### src/rtl/filter_test_sequencer_if.sv
// Control, readout and generator-test signals of the filter test sequencer.
// master = control/readout side, slave = sequencer.
interface filter_test_sequencer_if #(
  parameter int SIZE_DELAY       = 8,
  parameter int SIZE_FILTER_DATA = 16,
  parameter int NUM_STEPS        = 4
);
  localparam int STEP_W = (NUM_STEPS > 1) ? $clog2(NUM_STEPS) : 1;

  logic                        cfg_we;
  logic [STEP_W-1:0]           cfg_addr;
  logic                        cfg_overlay;
  logic                        cfg_rate;
  logic [SIZE_DELAY-1:0]       cfg_delay;
  logic [STEP_W-1:0]           cfg_last;
  logic                        start;
  logic                        abort;
  logic [SIZE_FILTER_DATA-1:0] filter_data;
  logic                        test_overlay;
  logic                        test_rate;
  logic [SIZE_DELAY-1:0]       test_delay;
  logic                        gen_reset;
  logic                        busy;
  logic                        done;
  logic                        result_valid;
  logic [STEP_W-1:0]           result_step;
  logic [SIZE_FILTER_DATA-1:0] result_peak;

  modport master (
    output cfg_we, cfg_addr, cfg_overlay, cfg_rate, cfg_delay, cfg_last,
    output start, abort, filter_data,
    input  test_overlay, test_rate, test_delay, gen_reset,
    input  busy, done, result_valid, result_step, result_peak
  );

  modport slave (
    input  cfg_we, cfg_addr, cfg_overlay, cfg_rate, cfg_delay, cfg_last,
    input  start, abort, filter_data,
    output test_overlay, test_rate, test_delay, gen_reset,
    output busy, done, result_valid, result_step, result_peak
  );
endinterface

### src/rtl/filter_test_sequencer.sv
// Steps the signal generator through a programmed table and reports the signed peak per step.
// SETTLE+DWELL+2 cycles per step; no backpressure, start/cfg_we are ignored while busy.
module filter_test_sequencer #(
  parameter int SIZE_DELAY       = 8,
  parameter int SIZE_FILTER_DATA = 16,
  parameter int NUM_STEPS        = 4,
  parameter int SETTLE           = 16,
  parameter int DWELL            = 1024
) (
  input  logic                    clk,
  input  logic                    reset,
  filter_test_sequencer_if.slave  bus
);
  localparam int STEP_W  = (NUM_STEPS > 1) ? $clog2(NUM_STEPS) : 1;
  localparam int CNT_MAX = (SETTLE > DWELL) ? SETTLE : DWELL;
  localparam int CNT_W   = (CNT_MAX > 1) ? $clog2(CNT_MAX) : 1;
  localparam logic [SIZE_FILTER_DATA-1:0] MOST_NEG = {1'b1, {(SIZE_FILTER_DATA-1){1'b0}}};

  typedef enum logic [2:0] {
    S_IDLE, S_LOAD, S_SETTLE, S_MEASURE, S_REPORT, S_DONE
  } state_t;

  typedef struct packed {
    logic                  overlay;
    logic                  rate;
    logic [SIZE_DELAY-1:0] delay;
  } entry_t;

  state_t      state, state_n;
  logic [STEP_W-1:0] step, step_n, last_q, last_n;
  logic [CNT_W-1:0]  cnt, cnt_n;
  entry_t      tbl [NUM_STEPS];
  entry_t      wr_entry, load_entry, test_q;
  logic        wr_en;
  logic        gen_reset_q;
  logic signed [SIZE_FILTER_DATA-1:0] fdata, peak, peak_n, res_peak;
  logic [STEP_W-1:0] res_step;

  assign fdata    = bus.filter_data;
  assign wr_en    = (state == S_IDLE) && bus.cfg_we;
  assign wr_entry = '{overlay: bus.cfg_overlay, rate: bus.cfg_rate, delay: bus.cfg_delay};

  always_comb begin
    state_n = state;
    step_n  = step;
    last_n  = last_q;
    cnt_n   = cnt;
    case (state)
      S_IDLE: begin
        if (bus.start && !bus.abort) begin
          state_n = S_LOAD;
          step_n  = '0;
          last_n  = bus.cfg_last;
        end
      end
      S_LOAD: begin
        state_n = S_SETTLE;
        cnt_n   = '0;
      end
      S_SETTLE: begin
        if (cnt == CNT_W'(SETTLE - 1)) begin
          state_n = S_MEASURE;
          cnt_n   = '0;
        end else begin
          cnt_n = cnt + CNT_W'(1);
        end
      end
      S_MEASURE: begin
        if (cnt == CNT_W'(DWELL - 1)) begin
          state_n = S_REPORT;
          cnt_n   = '0;
        end else begin
          cnt_n = cnt + CNT_W'(1);
        end
      end
      S_REPORT: begin
        if (step == last_q) begin
          state_n = S_DONE;
        end else begin
          state_n = S_LOAD;
          step_n  = step + STEP_W'(1);
        end
      end
      S_DONE:  state_n = S_IDLE;
      default: state_n = S_IDLE;
    endcase
    if (bus.abort && (state == S_LOAD || state == S_SETTLE ||
                      state == S_MEASURE || state == S_REPORT)) begin
      state_n = S_IDLE;
    end
  end

  // A write landing on the same edge as start must be visible to the first LOAD.
  always_comb begin
    load_entry = tbl[step_n];
    if (wr_en && bus.cfg_addr == step_n) load_entry = wr_entry;
    peak_n = peak;
    if (state == S_MEASURE && fdata > peak) peak_n = fdata;
  end

  always_ff @(posedge clk) begin
    if (!reset) begin
      state       <= S_IDLE;
      step        <= '0;
      last_q      <= '0;
      cnt         <= '0;
      test_q      <= '0;
      gen_reset_q <= 1'b1;
      peak        <= '0;
      res_step    <= '0;
      res_peak    <= '0;
      for (int i = 0; i < NUM_STEPS; i++) tbl[i] <= '0;
    end else begin
      state       <= state_n;
      step        <= step_n;
      last_q      <= last_n;
      cnt         <= cnt_n;
      gen_reset_q <= (state_n != S_LOAD);
      if (wr_en) tbl[bus.cfg_addr] <= wr_entry;
      if (state_n == S_LOAD) begin
        test_q <= load_entry;
        peak   <= MOST_NEG;
      end else begin
        if (state_n == S_IDLE) test_q <= '0;
        peak <= peak_n;
      end
      if (state == S_MEASURE && state_n == S_REPORT) begin
        res_step <= step;
        res_peak <= peak_n;
      end
    end
  end

  assign bus.test_overlay = test_q.overlay;
  assign bus.test_rate    = test_q.rate;
  assign bus.test_delay   = test_q.delay;
  assign bus.gen_reset    = gen_reset_q;
  assign bus.busy         = (state == S_LOAD) || (state == S_SETTLE) ||
                            (state == S_MEASURE) || (state == S_REPORT);
  assign bus.done         = (state == S_DONE);
  assign bus.result_valid = (state == S_REPORT);
  assign bus.result_step  = res_step;
  assign bus.result_peak  = res_peak;
endmodule

### src/flat_wrapper.sv
// flat-port wrapper written by rule: the top's interface ports become plain ports
module filter_test_sequencer_flat 
#(
  parameter int SIZE_DELAY       = 8,
  parameter int SIZE_FILTER_DATA = 16,
  parameter int NUM_STEPS        = 4,
  parameter int SETTLE           = 16,
  parameter int DWELL            = 1024
)
  (clk, reset, bus_cfg_we, bus_cfg_addr, bus_cfg_overlay, bus_cfg_rate, bus_cfg_delay, bus_cfg_last, bus_start, bus_abort, bus_filter_data, bus_test_overlay, bus_test_rate, bus_test_delay, bus_gen_reset, bus_busy, bus_done, bus_result_valid, bus_result_step, bus_result_peak);
  filter_test_sequencer_if #(.SIZE_DELAY(SIZE_DELAY), .SIZE_FILTER_DATA(SIZE_FILTER_DATA), .NUM_STEPS(NUM_STEPS)) bus_i ();
  input  logic clk;
  input  logic reset;
  input wire logic [$bits(bus_i.cfg_we)-1:0] bus_cfg_we;
  input wire logic [$bits(bus_i.cfg_addr)-1:0] bus_cfg_addr;
  input wire logic [$bits(bus_i.cfg_overlay)-1:0] bus_cfg_overlay;
  input wire logic [$bits(bus_i.cfg_rate)-1:0] bus_cfg_rate;
  input wire logic [$bits(bus_i.cfg_delay)-1:0] bus_cfg_delay;
  input wire logic [$bits(bus_i.cfg_last)-1:0] bus_cfg_last;
  input wire logic [$bits(bus_i.start)-1:0] bus_start;
  input wire logic [$bits(bus_i.abort)-1:0] bus_abort;
  input wire logic [$bits(bus_i.filter_data)-1:0] bus_filter_data;
  output wire logic [$bits(bus_i.test_overlay)-1:0] bus_test_overlay;
  output wire logic [$bits(bus_i.test_rate)-1:0] bus_test_rate;
  output wire logic [$bits(bus_i.test_delay)-1:0] bus_test_delay;
  output wire logic [$bits(bus_i.gen_reset)-1:0] bus_gen_reset;
  output wire logic [$bits(bus_i.busy)-1:0] bus_busy;
  output wire logic [$bits(bus_i.done)-1:0] bus_done;
  output wire logic [$bits(bus_i.result_valid)-1:0] bus_result_valid;
  output wire logic [$bits(bus_i.result_step)-1:0] bus_result_step;
  output wire logic [$bits(bus_i.result_peak)-1:0] bus_result_peak;
  assign bus_i.cfg_we = bus_cfg_we;
  assign bus_i.cfg_addr = bus_cfg_addr;
  assign bus_i.cfg_overlay = bus_cfg_overlay;
  assign bus_i.cfg_rate = bus_cfg_rate;
  assign bus_i.cfg_delay = bus_cfg_delay;
  assign bus_i.cfg_last = bus_cfg_last;
  assign bus_i.start = bus_start;
  assign bus_i.abort = bus_abort;
  assign bus_i.filter_data = bus_filter_data;
  assign bus_test_overlay = bus_i.test_overlay;
  assign bus_test_rate = bus_i.test_rate;
  assign bus_test_delay = bus_i.test_delay;
  assign bus_gen_reset = bus_i.gen_reset;
  assign bus_busy = bus_i.busy;
  assign bus_done = bus_i.done;
  assign bus_result_valid = bus_i.result_valid;
  assign bus_result_step = bus_i.result_step;
  assign bus_result_peak = bus_i.result_peak;
  filter_test_sequencer #(.SIZE_DELAY(SIZE_DELAY), .SIZE_FILTER_DATA(SIZE_FILTER_DATA), .NUM_STEPS(NUM_STEPS), .SETTLE(SETTLE), .DWELL(DWELL)) u_core (.clk(clk), .reset(reset), .bus(bus_i));
endmodule
### config.mk
export PLATFORM = ihp-sg13g2
export DESIGN_NAME = filter_test_sequencer_flat
export DESIGN_NICKNAME = d
export VERILOG_FILES = /design/src/rtl/filter_test_sequencer_if.sv /design/src/rtl/filter_test_sequencer.sv /design/src/flat_wrapper.sv
export SDC_FILE = /design/constraint.sdc
export NUM_CORES = 1
export LEC_CHECK = 0
export BUFFER_PORTS_ARGS = -buffer_cell sg13g2_buf_2
export CAP_MARGIN = 25
export CORE_MARGIN = 22
export CORE_UTILIZATION = 35
export CTS_CLUSTER_SIZE = 5
export DETAILED_ROUTE_END_ITERATION = 10
export PLACE_DENSITY = 0.6
export REMOVE_ABC_BUFFERS = 1
export SYNTH_ARGS = -nofsm -noshare
export SYNTH_HDL_FRONTEND = slang
export SYNTH_SLANG_ARGS = --single-unit
### constraint.sdc
create_clock -name clk -period 1.9 [get_ports clk]
set_input_delay 0.095 -clock clk [delete_from_list [all_inputs] [get_ports clk]]
set_output_delay 0.095 -clock clk [all_outputs]
set_load 0.05 [all_outputs]
==> results of run 1 <==
-- stage by stage --
step	setup WS (ps)	power [mW]
finish	158	5.15
global placement	215	3.23
floorplan	-1090	3.11
CTS	140	5.20
detailed placement	158	3.23
global route	52.9	5.32
-- final cells by class --
cell class | count | area (µm²) | area share [%]
clock inverters | 10 | 54.4 | 0.423
inverters | 50 | 272 | 2.11
clock buffers | 17 | 749 | 5.82
flip-flops and latches | 102 | 5000 | 38.8
multi-input cells | 451 | 4680 | 36.4
tie cells | 102 | 740 | 5.75
repair buffers | 150 | 1380 | 10.7
-- metal layers --
layer / global-route usage [%] / wire (µm) / vias to the layer above
Metal1: - / - / 2721
Metal2: 14.7 / 11400 / 2214
Metal3: 9.16 / 8690 / 38
Metal4: 0 / 196 / 0
Metal5: 0 / 0 / -
-- kinds of logic after synthesis --
kind of cell / share of synthesized area, %
AOI/OAI and AO/OA: 13.2
xor gates and xnor gates: 1.38
buffers and inverters: 8.11
DFF: 47.4
muxes: 3.61
other: 0.0689
and+or+nand+nor: 26.2
-- report_power, final --
| part | internal (mW) | switching [mW] |
|---|---|---|
| clock network | 1.28 | 0.660 |
| registers | 2.95 | 0.0144 |
| logic | 0.0930 | 0.159 |
-- cells in the final DEF (no fill, tap or decap), types with 5 or more instances in the layout --
cell type | netlist | final
a21oi_1 | 39 | 39
a22oi_1 | 14 | 14
and2_1 | 9 | 9
and4_1 | 17 | 17
buf_1 | 18 | 61
buf_16 | 0 | 16
buf_2 | 15 | 73
dfrbpq_1 | 102 | 102
dlygate4sd3_1 | 0 | 13
inv_1 | 50 | 60
mux4_1 | 10 | 10
nand2_1 | 51 | 51
nand2b_1 | 32 | 32
nand3_1 | 47 | 47
nand3b_1 | 13 | 13
nand4_1 | 10 | 10
nor2_1 | 37 | 37
nor2b_1 | 12 | 12
nor3_1 | 8 | 8
o21ai_1 | 87 | 87
or2_1 | 5 | 5
or3_1 | 18 | 18
or4_1 | 16 | 16
tiehi | 1 | 102
xnor2_1 | 9 | 9
-- how the worst max path moves through the flow --
stage / endpoint / slack (ps)
finish: u_core.bus.result_peak[1]$_SDFFE_PN0P_ / 160
global route: u_core.peak[6]$_SDFF_PP0_ / 50
CTS: u_core.bus.result_peak[0]$_SDFFE_PN0P_ / 140
detailed placement: u_core.bus.result_peak[0]$_SDFFE_PN0P_ / 160
global placement: u_core.bus.result_peak[0]$_SDFFE_PN0P_ / 210
floorplan: u_core.bus.result_peak[13]$_SDFFE_PN0P_ / -1090
-- worst min-delay path: cells and delay by family --
family,cells,cell delay [ps]
simple gates,2,120
buf+inv,1,100
-- registers in the layout, summed over array words and instances, names as in the netlist --
name	count
u_core.state	3
u_core.peak	16
u_core.bus.result_step	2
u_core.tbl	40
u_core.bus.test_delay	8
u_core.step	2
u_core.bus.result_peak	16
u_core.bus.test_overlay	1
u_core.bus.test_rate	1
u_core.last_q	2
u_core.cnt	10
u_core.bus.gen_reset	1
==> impl_metrics.csv, run 1 <==
group,metric,value,unit
pwr,powerDensity,400,nW/µm²
floorplanning,core,29500,µm²
cells_and_area,n_antenna_cell,0,
setup_path,cp_top_family,"simple AND/OR/NAND/NOR gates",
logic_synthesis,avgSynthCellArea,16.1,µm²
placed_design,placed_area,11900,µm²
setup_path,path_max_fanout,8,
floorplanning,die_x,218,µm
cells_and_area,drive_above_1_share,11.0,%
logic_synthesis,yosys-top-cells-count,"dfrbpq_1 (102), o21ai_1 (87), nand2_1 (51)",
logic_synthesis,netlist_area,10500,µm²
logic_synthesis,synth-seq-cells,102,
setup_path,timing.critical_path.cells,"and4_1 -> nand4_1 -> o21ai_1 -> nand4_1 -> buf_4 -> buf_1 -> buf_1 -> nand2b_1 -> and4_1",
timing,min_period,1740,ps
logic_synthesis,ys_top_cells_by_area,"dfrbpq_1 (47%), o21ai_1 (7.5%), nand3_1 (4.0%)",
setup_path,r2r-start,"u_core.cnt[0]$_SDFFE_PN0P_",
floorplanning,num_tap_cells,0,
setup_path,worstPathRequired,2080,ps
detailed_routing,firstDrtPassIters,4,
timing,fmax,574,MHz
run_status,status,"finished with violations",
logic_synthesis,netlist_instances,655,
timing,max_slew.worst_pin.slew,430,ps
logic_synthesis,ys_types,34,
timing,min_period_over_period,91.7,%
clocking,clkLatencyLatePin,300,ps
clocking,cts_setup_buffers,0,
logic_synthesis,ys_warn_count,1,
worst_hold_path,holdPathEnd,"u_core.state[1]$_SDFF_PN0_",
detailed_routing,wl_per_cell,23.0,µm
detailed_routing,viasPerCell,5.64,
placed_design,port-buffer-count,66,
placed_design,routabilityCongestion,0.496,
setup_path,critical_path_buf_inv_count,3,
global_route,grt_remaining_overflow,0,
clocking,clock-sinks,102,
global_route,antenna_found_initial,0,
detailed_routing,drc_errors,0,
setup_path,cp.arrival,1920,ps
timing,hold_violations,0,
cells_and_area,final_nets,909,
floorplanning,initial_core_util,35.8,%
global_route,grt_max_degree,17,
detailed_routing,drt-total-wl,20300,µm
clocking,htreeDepth,4,
timing,slew_viol_final,0,
setup_path,max_stage_delay,230,ps
timing,fin_tns_setup,0,ps
clocking,clk_pin_slew_worst_paths,30,ps
timing,rsz0062_at_grt,"no",
timing,setup_viol,0,
setup_path,r2r_end,"u_core.bus.result_peak[1]$_SDFFE_PN0P_",
cells_and_area,fin_cells,882,
logic_synthesis,synth_flop_cell,"dfrbpq_1",
pwr,peakVddDrop,0.00610,V
setup_path,crit_slowest_cell,"dfrbpq_1",
setup_path,critical_path_class,"register to register",
floorplanning,row_count,45,
detailed_routing,num_vias,4973,
setup_path,cp-start-kind,"register",
cells_and_area,utilization,43.7,%
timing,relSlewSlack,82.9,%
floorplanning,die-area,47300,µm²
placed_design,hpwlAfterDp,15800,µm
logic_synthesis,yosys.area.top_type_share,47.4,%
logic_synthesis,synth_most_common_cell,"dfrbpq_1",
placed_design,placedCellCount,842,
global_route,grt_pass1_vias,5118,
worst_hold_path,worstHoldStart,"reset",
setup_path,cp-end-kind,"register",
clocking,clock_path_buffers,2,
timing,drv_fanout,1,
cells_and_area,final_design_area_no_fill,12900,µm²
worst_hold_path,hold_path_class,"input pin to register",
clocking,holdBufCountCts,13,
setup_path,path_depth,9,
timing,fin_skew,12.5,ps
floorplanning,die_y,218,µm
flow_run,drv_cap,0,
cells_and_area,fillers,1861,
setup_path,worst-r2r-setup-slack,160,ps
setup_path,ff2ff_path_depth,9,
floorplanning,io_pins,67,
cells_and_area,syn_to_final_growth,22.1,%
logic_synthesis,seq_area_frac_synth,47.4,%
clocking,ctsRootBufferMaster,"buf_8",
run_status,violations,"max-fanout violations",
pwr,power.leakage,1090,nW
clocking,post_cts_resize_count,0,
worst_hold_path,hold_path_depth,3,
clocking,cts_tree,"done",
setup_path,critPathLaunch,"u_core.cnt[0]$_SDFFE_PN0P_",
global_route,grtUsageTotal,5.80,%
logic_synthesis,synth_top_area_cell,"dfrbpq_1",
clocking,cts_inserted_buffers,17,
detailed_routing,drtIter0Drc,177,
timing,fin_hold_ws,53.9,ps
global_route,grt_pass1_wl,32100,µm
detailed_routing,antenna_left,0,
(Power assumes the default switching activity.)
==> run 2, diff against run 1 <==
--- a/config.mk
+++ b/config.mk
@@ -7,6 +7,7 @@
 export LEC_CHECK = 0
 export BUFFER_PORTS_ARGS = -buffer_cell sg13g2_buf_2
 export CAP_MARGIN = 25
+export CORE_ASPECT_RATIO = 1.1
 export CORE_MARGIN = 22
 export CORE_UTILIZATION = 35
 export CTS_CLUSTER_SIZE = 5
==> run 2 against run 1 <==
Compared with the run above: the run still ends with max-fanout violations unresolved; cell count increased by 0.68%; fmax barely moved; count of clock-buffer cells in the layout stayed put; sequential power hardly changed; non-clock buffer count rose by 6; sequential share of layout area fell by 0.29 points; via count increased by 0.42%; worst hold slack lost 41 ps; critical endpoint is now u_core.bus.result_peak[9]$_SDFFE_PN0P_; largest cell class unchanged; largest power group unchanged; highest routed layer unchanged.
==> impl_metrics.csv, run 2 (synthesis gave the netlist of run 1 again) <==
group,metric,value,unit
cells_and_area,utilization,44.2,%
timing,drv_fanout,1,
detailed_routing,wl_per_cell,23.3,µm
cells_and_area,largest_register,"u_core.tbl",
cells_and_area,syn_to_final_growth,23.0,%
detailed_routing,firstDrtPassIters,4,
placed_design,port-buffer-count,66,
pwr,powerDensity,397,nW/µm²
floorplanning,num_tap_cells,0,
pwr,p_switching,0.829,mW
floorplanning,die_x,209,µm
cells_and_area,n_antenna_cell,0,
run_status,violations,"max-fanout violations",
setup_path,cp-start-kind,"register",
setup_path,r2r-start,"u_core.cnt[0]$_SDFFE_PN0P_",
cells_and_area,final_nets,915,
flow_run,drv_cap,0,
global_route,grt_remaining_overflow,0,
clocking,clock_path_buffers,2,
placed_design,routabilityCongestion,0.502,
clocking,clk_pin_slew_worst_paths,30,ps
pwr,seqPwrFrac,57.6,%
clocking,ctsRootBufferMaster,"buf_8",
clocking,clkLatencyLatePin,300,ps
timing,slew_viol_final,0,
setup_path,max_stage_delay,240,ps
placed_design,placed_area,11900,µm²
global_route,grt_pass1_vias,5134,
timing,fin_skew,7.74,ps
global_route,grtUsageTotal,5.94,%
setup_path,ff2ff_path_depth,11,
pwr,combPwrFrac,4.9,%
pwr,clkPwrFrac,37.5,%
pwr,p_int,4.32,mW
timing,min_period,1740,ps
timing,fmax,575,MHz
clocking,clock-sinks,102,
timing,max_slew.worst_pin.slew,363,ps
setup_path,cp.arrival,1930,ps
setup_path,crit_slowest_cell,"dfrbpq_1",
cells_and_area,final_design_area_no_fill,13000,µm²
global_route,antenna_found_initial,0,
setup_path,r2r_end,"u_core.bus.result_peak[9]$_SDFFE_PN0P_",
detailed_routing,num_vias,4994,
setup_path,critPathLaunch,"u_core.cnt[0]$_SDFFE_PN0P_",
setup_path,worstPathRequired,2090,ps
setup_path,crit_end,"u_core.bus.result_peak[9]$_SDFFE_PN0P_",
setup_path,timing.critical_path.cells,"and4_1 -> nand4_1 -> buf_2 -> o21ai_1 -> nand4_1 -> buf_4 -> buf_1 -> buf_1 -> nor2_1 -> o21ai_1 -> and4_1",
cells_and_area,largest_register_ffs,40,
setup_path,cp-end-kind,"register",
setup_path,worst-r2r-setup-slack,160,ps
setup_path,critical_path_class,"register to register",
detailed_routing,viasPerCell,5.62,
timing,rsz0062_at_grt,"no",
clocking,htreeDepth,4,
floorplanning,row_count,47,
timing,hold_violations,0,
global_route,grt_pass1_wl,32700,µm
setup_path,path_max_fanout,8,
placed_design,hpwlAfterDp,16100,µm
placed_design,placedCellCount,847,
timing,min_period_over_period,91.6,%
cells_and_area,drive_above_1_share,11.1,%
pwr,power.leakage,1080,nW
floorplanning,die_y,226,µm
detailed_routing,drt-total-wl,20700,µm
cells_and_area,final_cell_mix,"dfrbpq_1 (102), tiehi (102), o21ai_1 (87), buf_2 (69), buf_1 (68)",
timing,setup_viol,0,
timing,relSlewSlack,85.5,%
floorplanning,core,29300,µm²
pwr,power,5.15,mW
detailed_routing,antenna_left,0,
pwr,peakVddDrop,0.0146,V
pwr,p_sw_share,16.1,%
run_status,status,"finished with violations",
worst_hold_path,hold_path_class,"input pin to register",
floorplanning,die-area,47300,µm²
global_route,grt_max_degree,17,
detailed_routing,drc_errors,0,
clocking,cts_inserted_buffers,17,
floorplanning,io_pins,67,
clocking,cts_tree,"done",
detailed_routing,drtIter0Drc,234,
cells_and_area,fin_cells,888,
floorplanning,initial_core_util,35.9,%
## run 2: changes by cell type in the layout (fill, tap and decap cells not counted)
cell / delta
buf_1: +7
buf_2: -4
buf_4: +2
buf_8: +2
dlygate4sd3_1: -1
nor4_1: -2
nor4_2: +2
## run 2: worst max-delay path: cells and delay by family (launching register included)
family,cells,cell delay [ps]
and+or+nand+nor,5,690
buffers and inverters,4,510
AOI/OAI and AO/OA,2,180
DFF,1,240
## run 2: power by group through the flow
stage / Clock, mW / Sequential, mW / Combinational [mW]
after floorplan: 0 / 2.99 / 0.121
after global placement: 0 / 2.99 / 0.233
after detailed placement: 0 / 2.99 / 0.233
after CTS: 1.97 / 2.96 / 0.250
after global routing: 2.05 / 2.97 / 0.283
final: 1.93 / 2.97 / 0.251
## run 2: repair_timing
action,in CTS,in global routing
gates resized for setup,0,4
setup endpoints to repair,0,22
hold buffers,12,0
setup buffers,0,2
hold endpoints to repair,27,0
## run 2: cell type report
type	instances	area, µm²
clock buffers	17	749
repair buffers	156	1450
flip-flops and latches	102	5000
inverters	50	272
tie cells	102	740
clock inverters	10	54.4
multi-input cells	451	4700
fillers	1812	16400
## run 2: metrics by stage
stage          worst slack [ps]  TNS, ps  hold WS [ps]
6_report                    160        0          13.1
3_5_place_dp               96.5        0           281
3_3_place_gp                105        0           278
5_1_grt                   0.464        0          4.42
4_1_cts                    74.4        0          3.65
2_1_floorplan             -1090   -34280           182
## run 2: per-layer routing
metal	vias to the layer above	global-route usage [%]	part of all wire, %	wire (µm)
Metal1	2730	-	-	-
Metal5	-	0	0	0
Metal2	2215	15.1	56	11500
Metal3	49	9.32	43	8970
Metal4	0	0	1.2	248
## run 2: worst min path at each step
stage | slack, ps | endpoint | from | cells after the start
2_1_floorplan | 180 | u_core.bus.result_step[0]$_SDFFE_PN0P_ | reset | 1
3_3_place_gp | 280 | u_core.tbl[2][1]$_SDFFCE_PN0P_ | u_core.tbl[2][1]$_SDFFCE_PN0P_ | 2
3_5_place_dp | 280 | u_core.tbl[2][6]$_SDFFCE_PN0P_ | u_core.tbl[2][6]$_SDFFCE_PN0P_ | 2
4_1_cts | 4 | u_core.state[0]$_SDFF_PN0_ | bus_abort | 2
5_1_grt | 4 | u_core.state[0]$_SDFF_PN0_ | bus_abort | 2
6_report | 10 | u_core.state[0]$_SDFF_PN0_ | bus_abort | 2
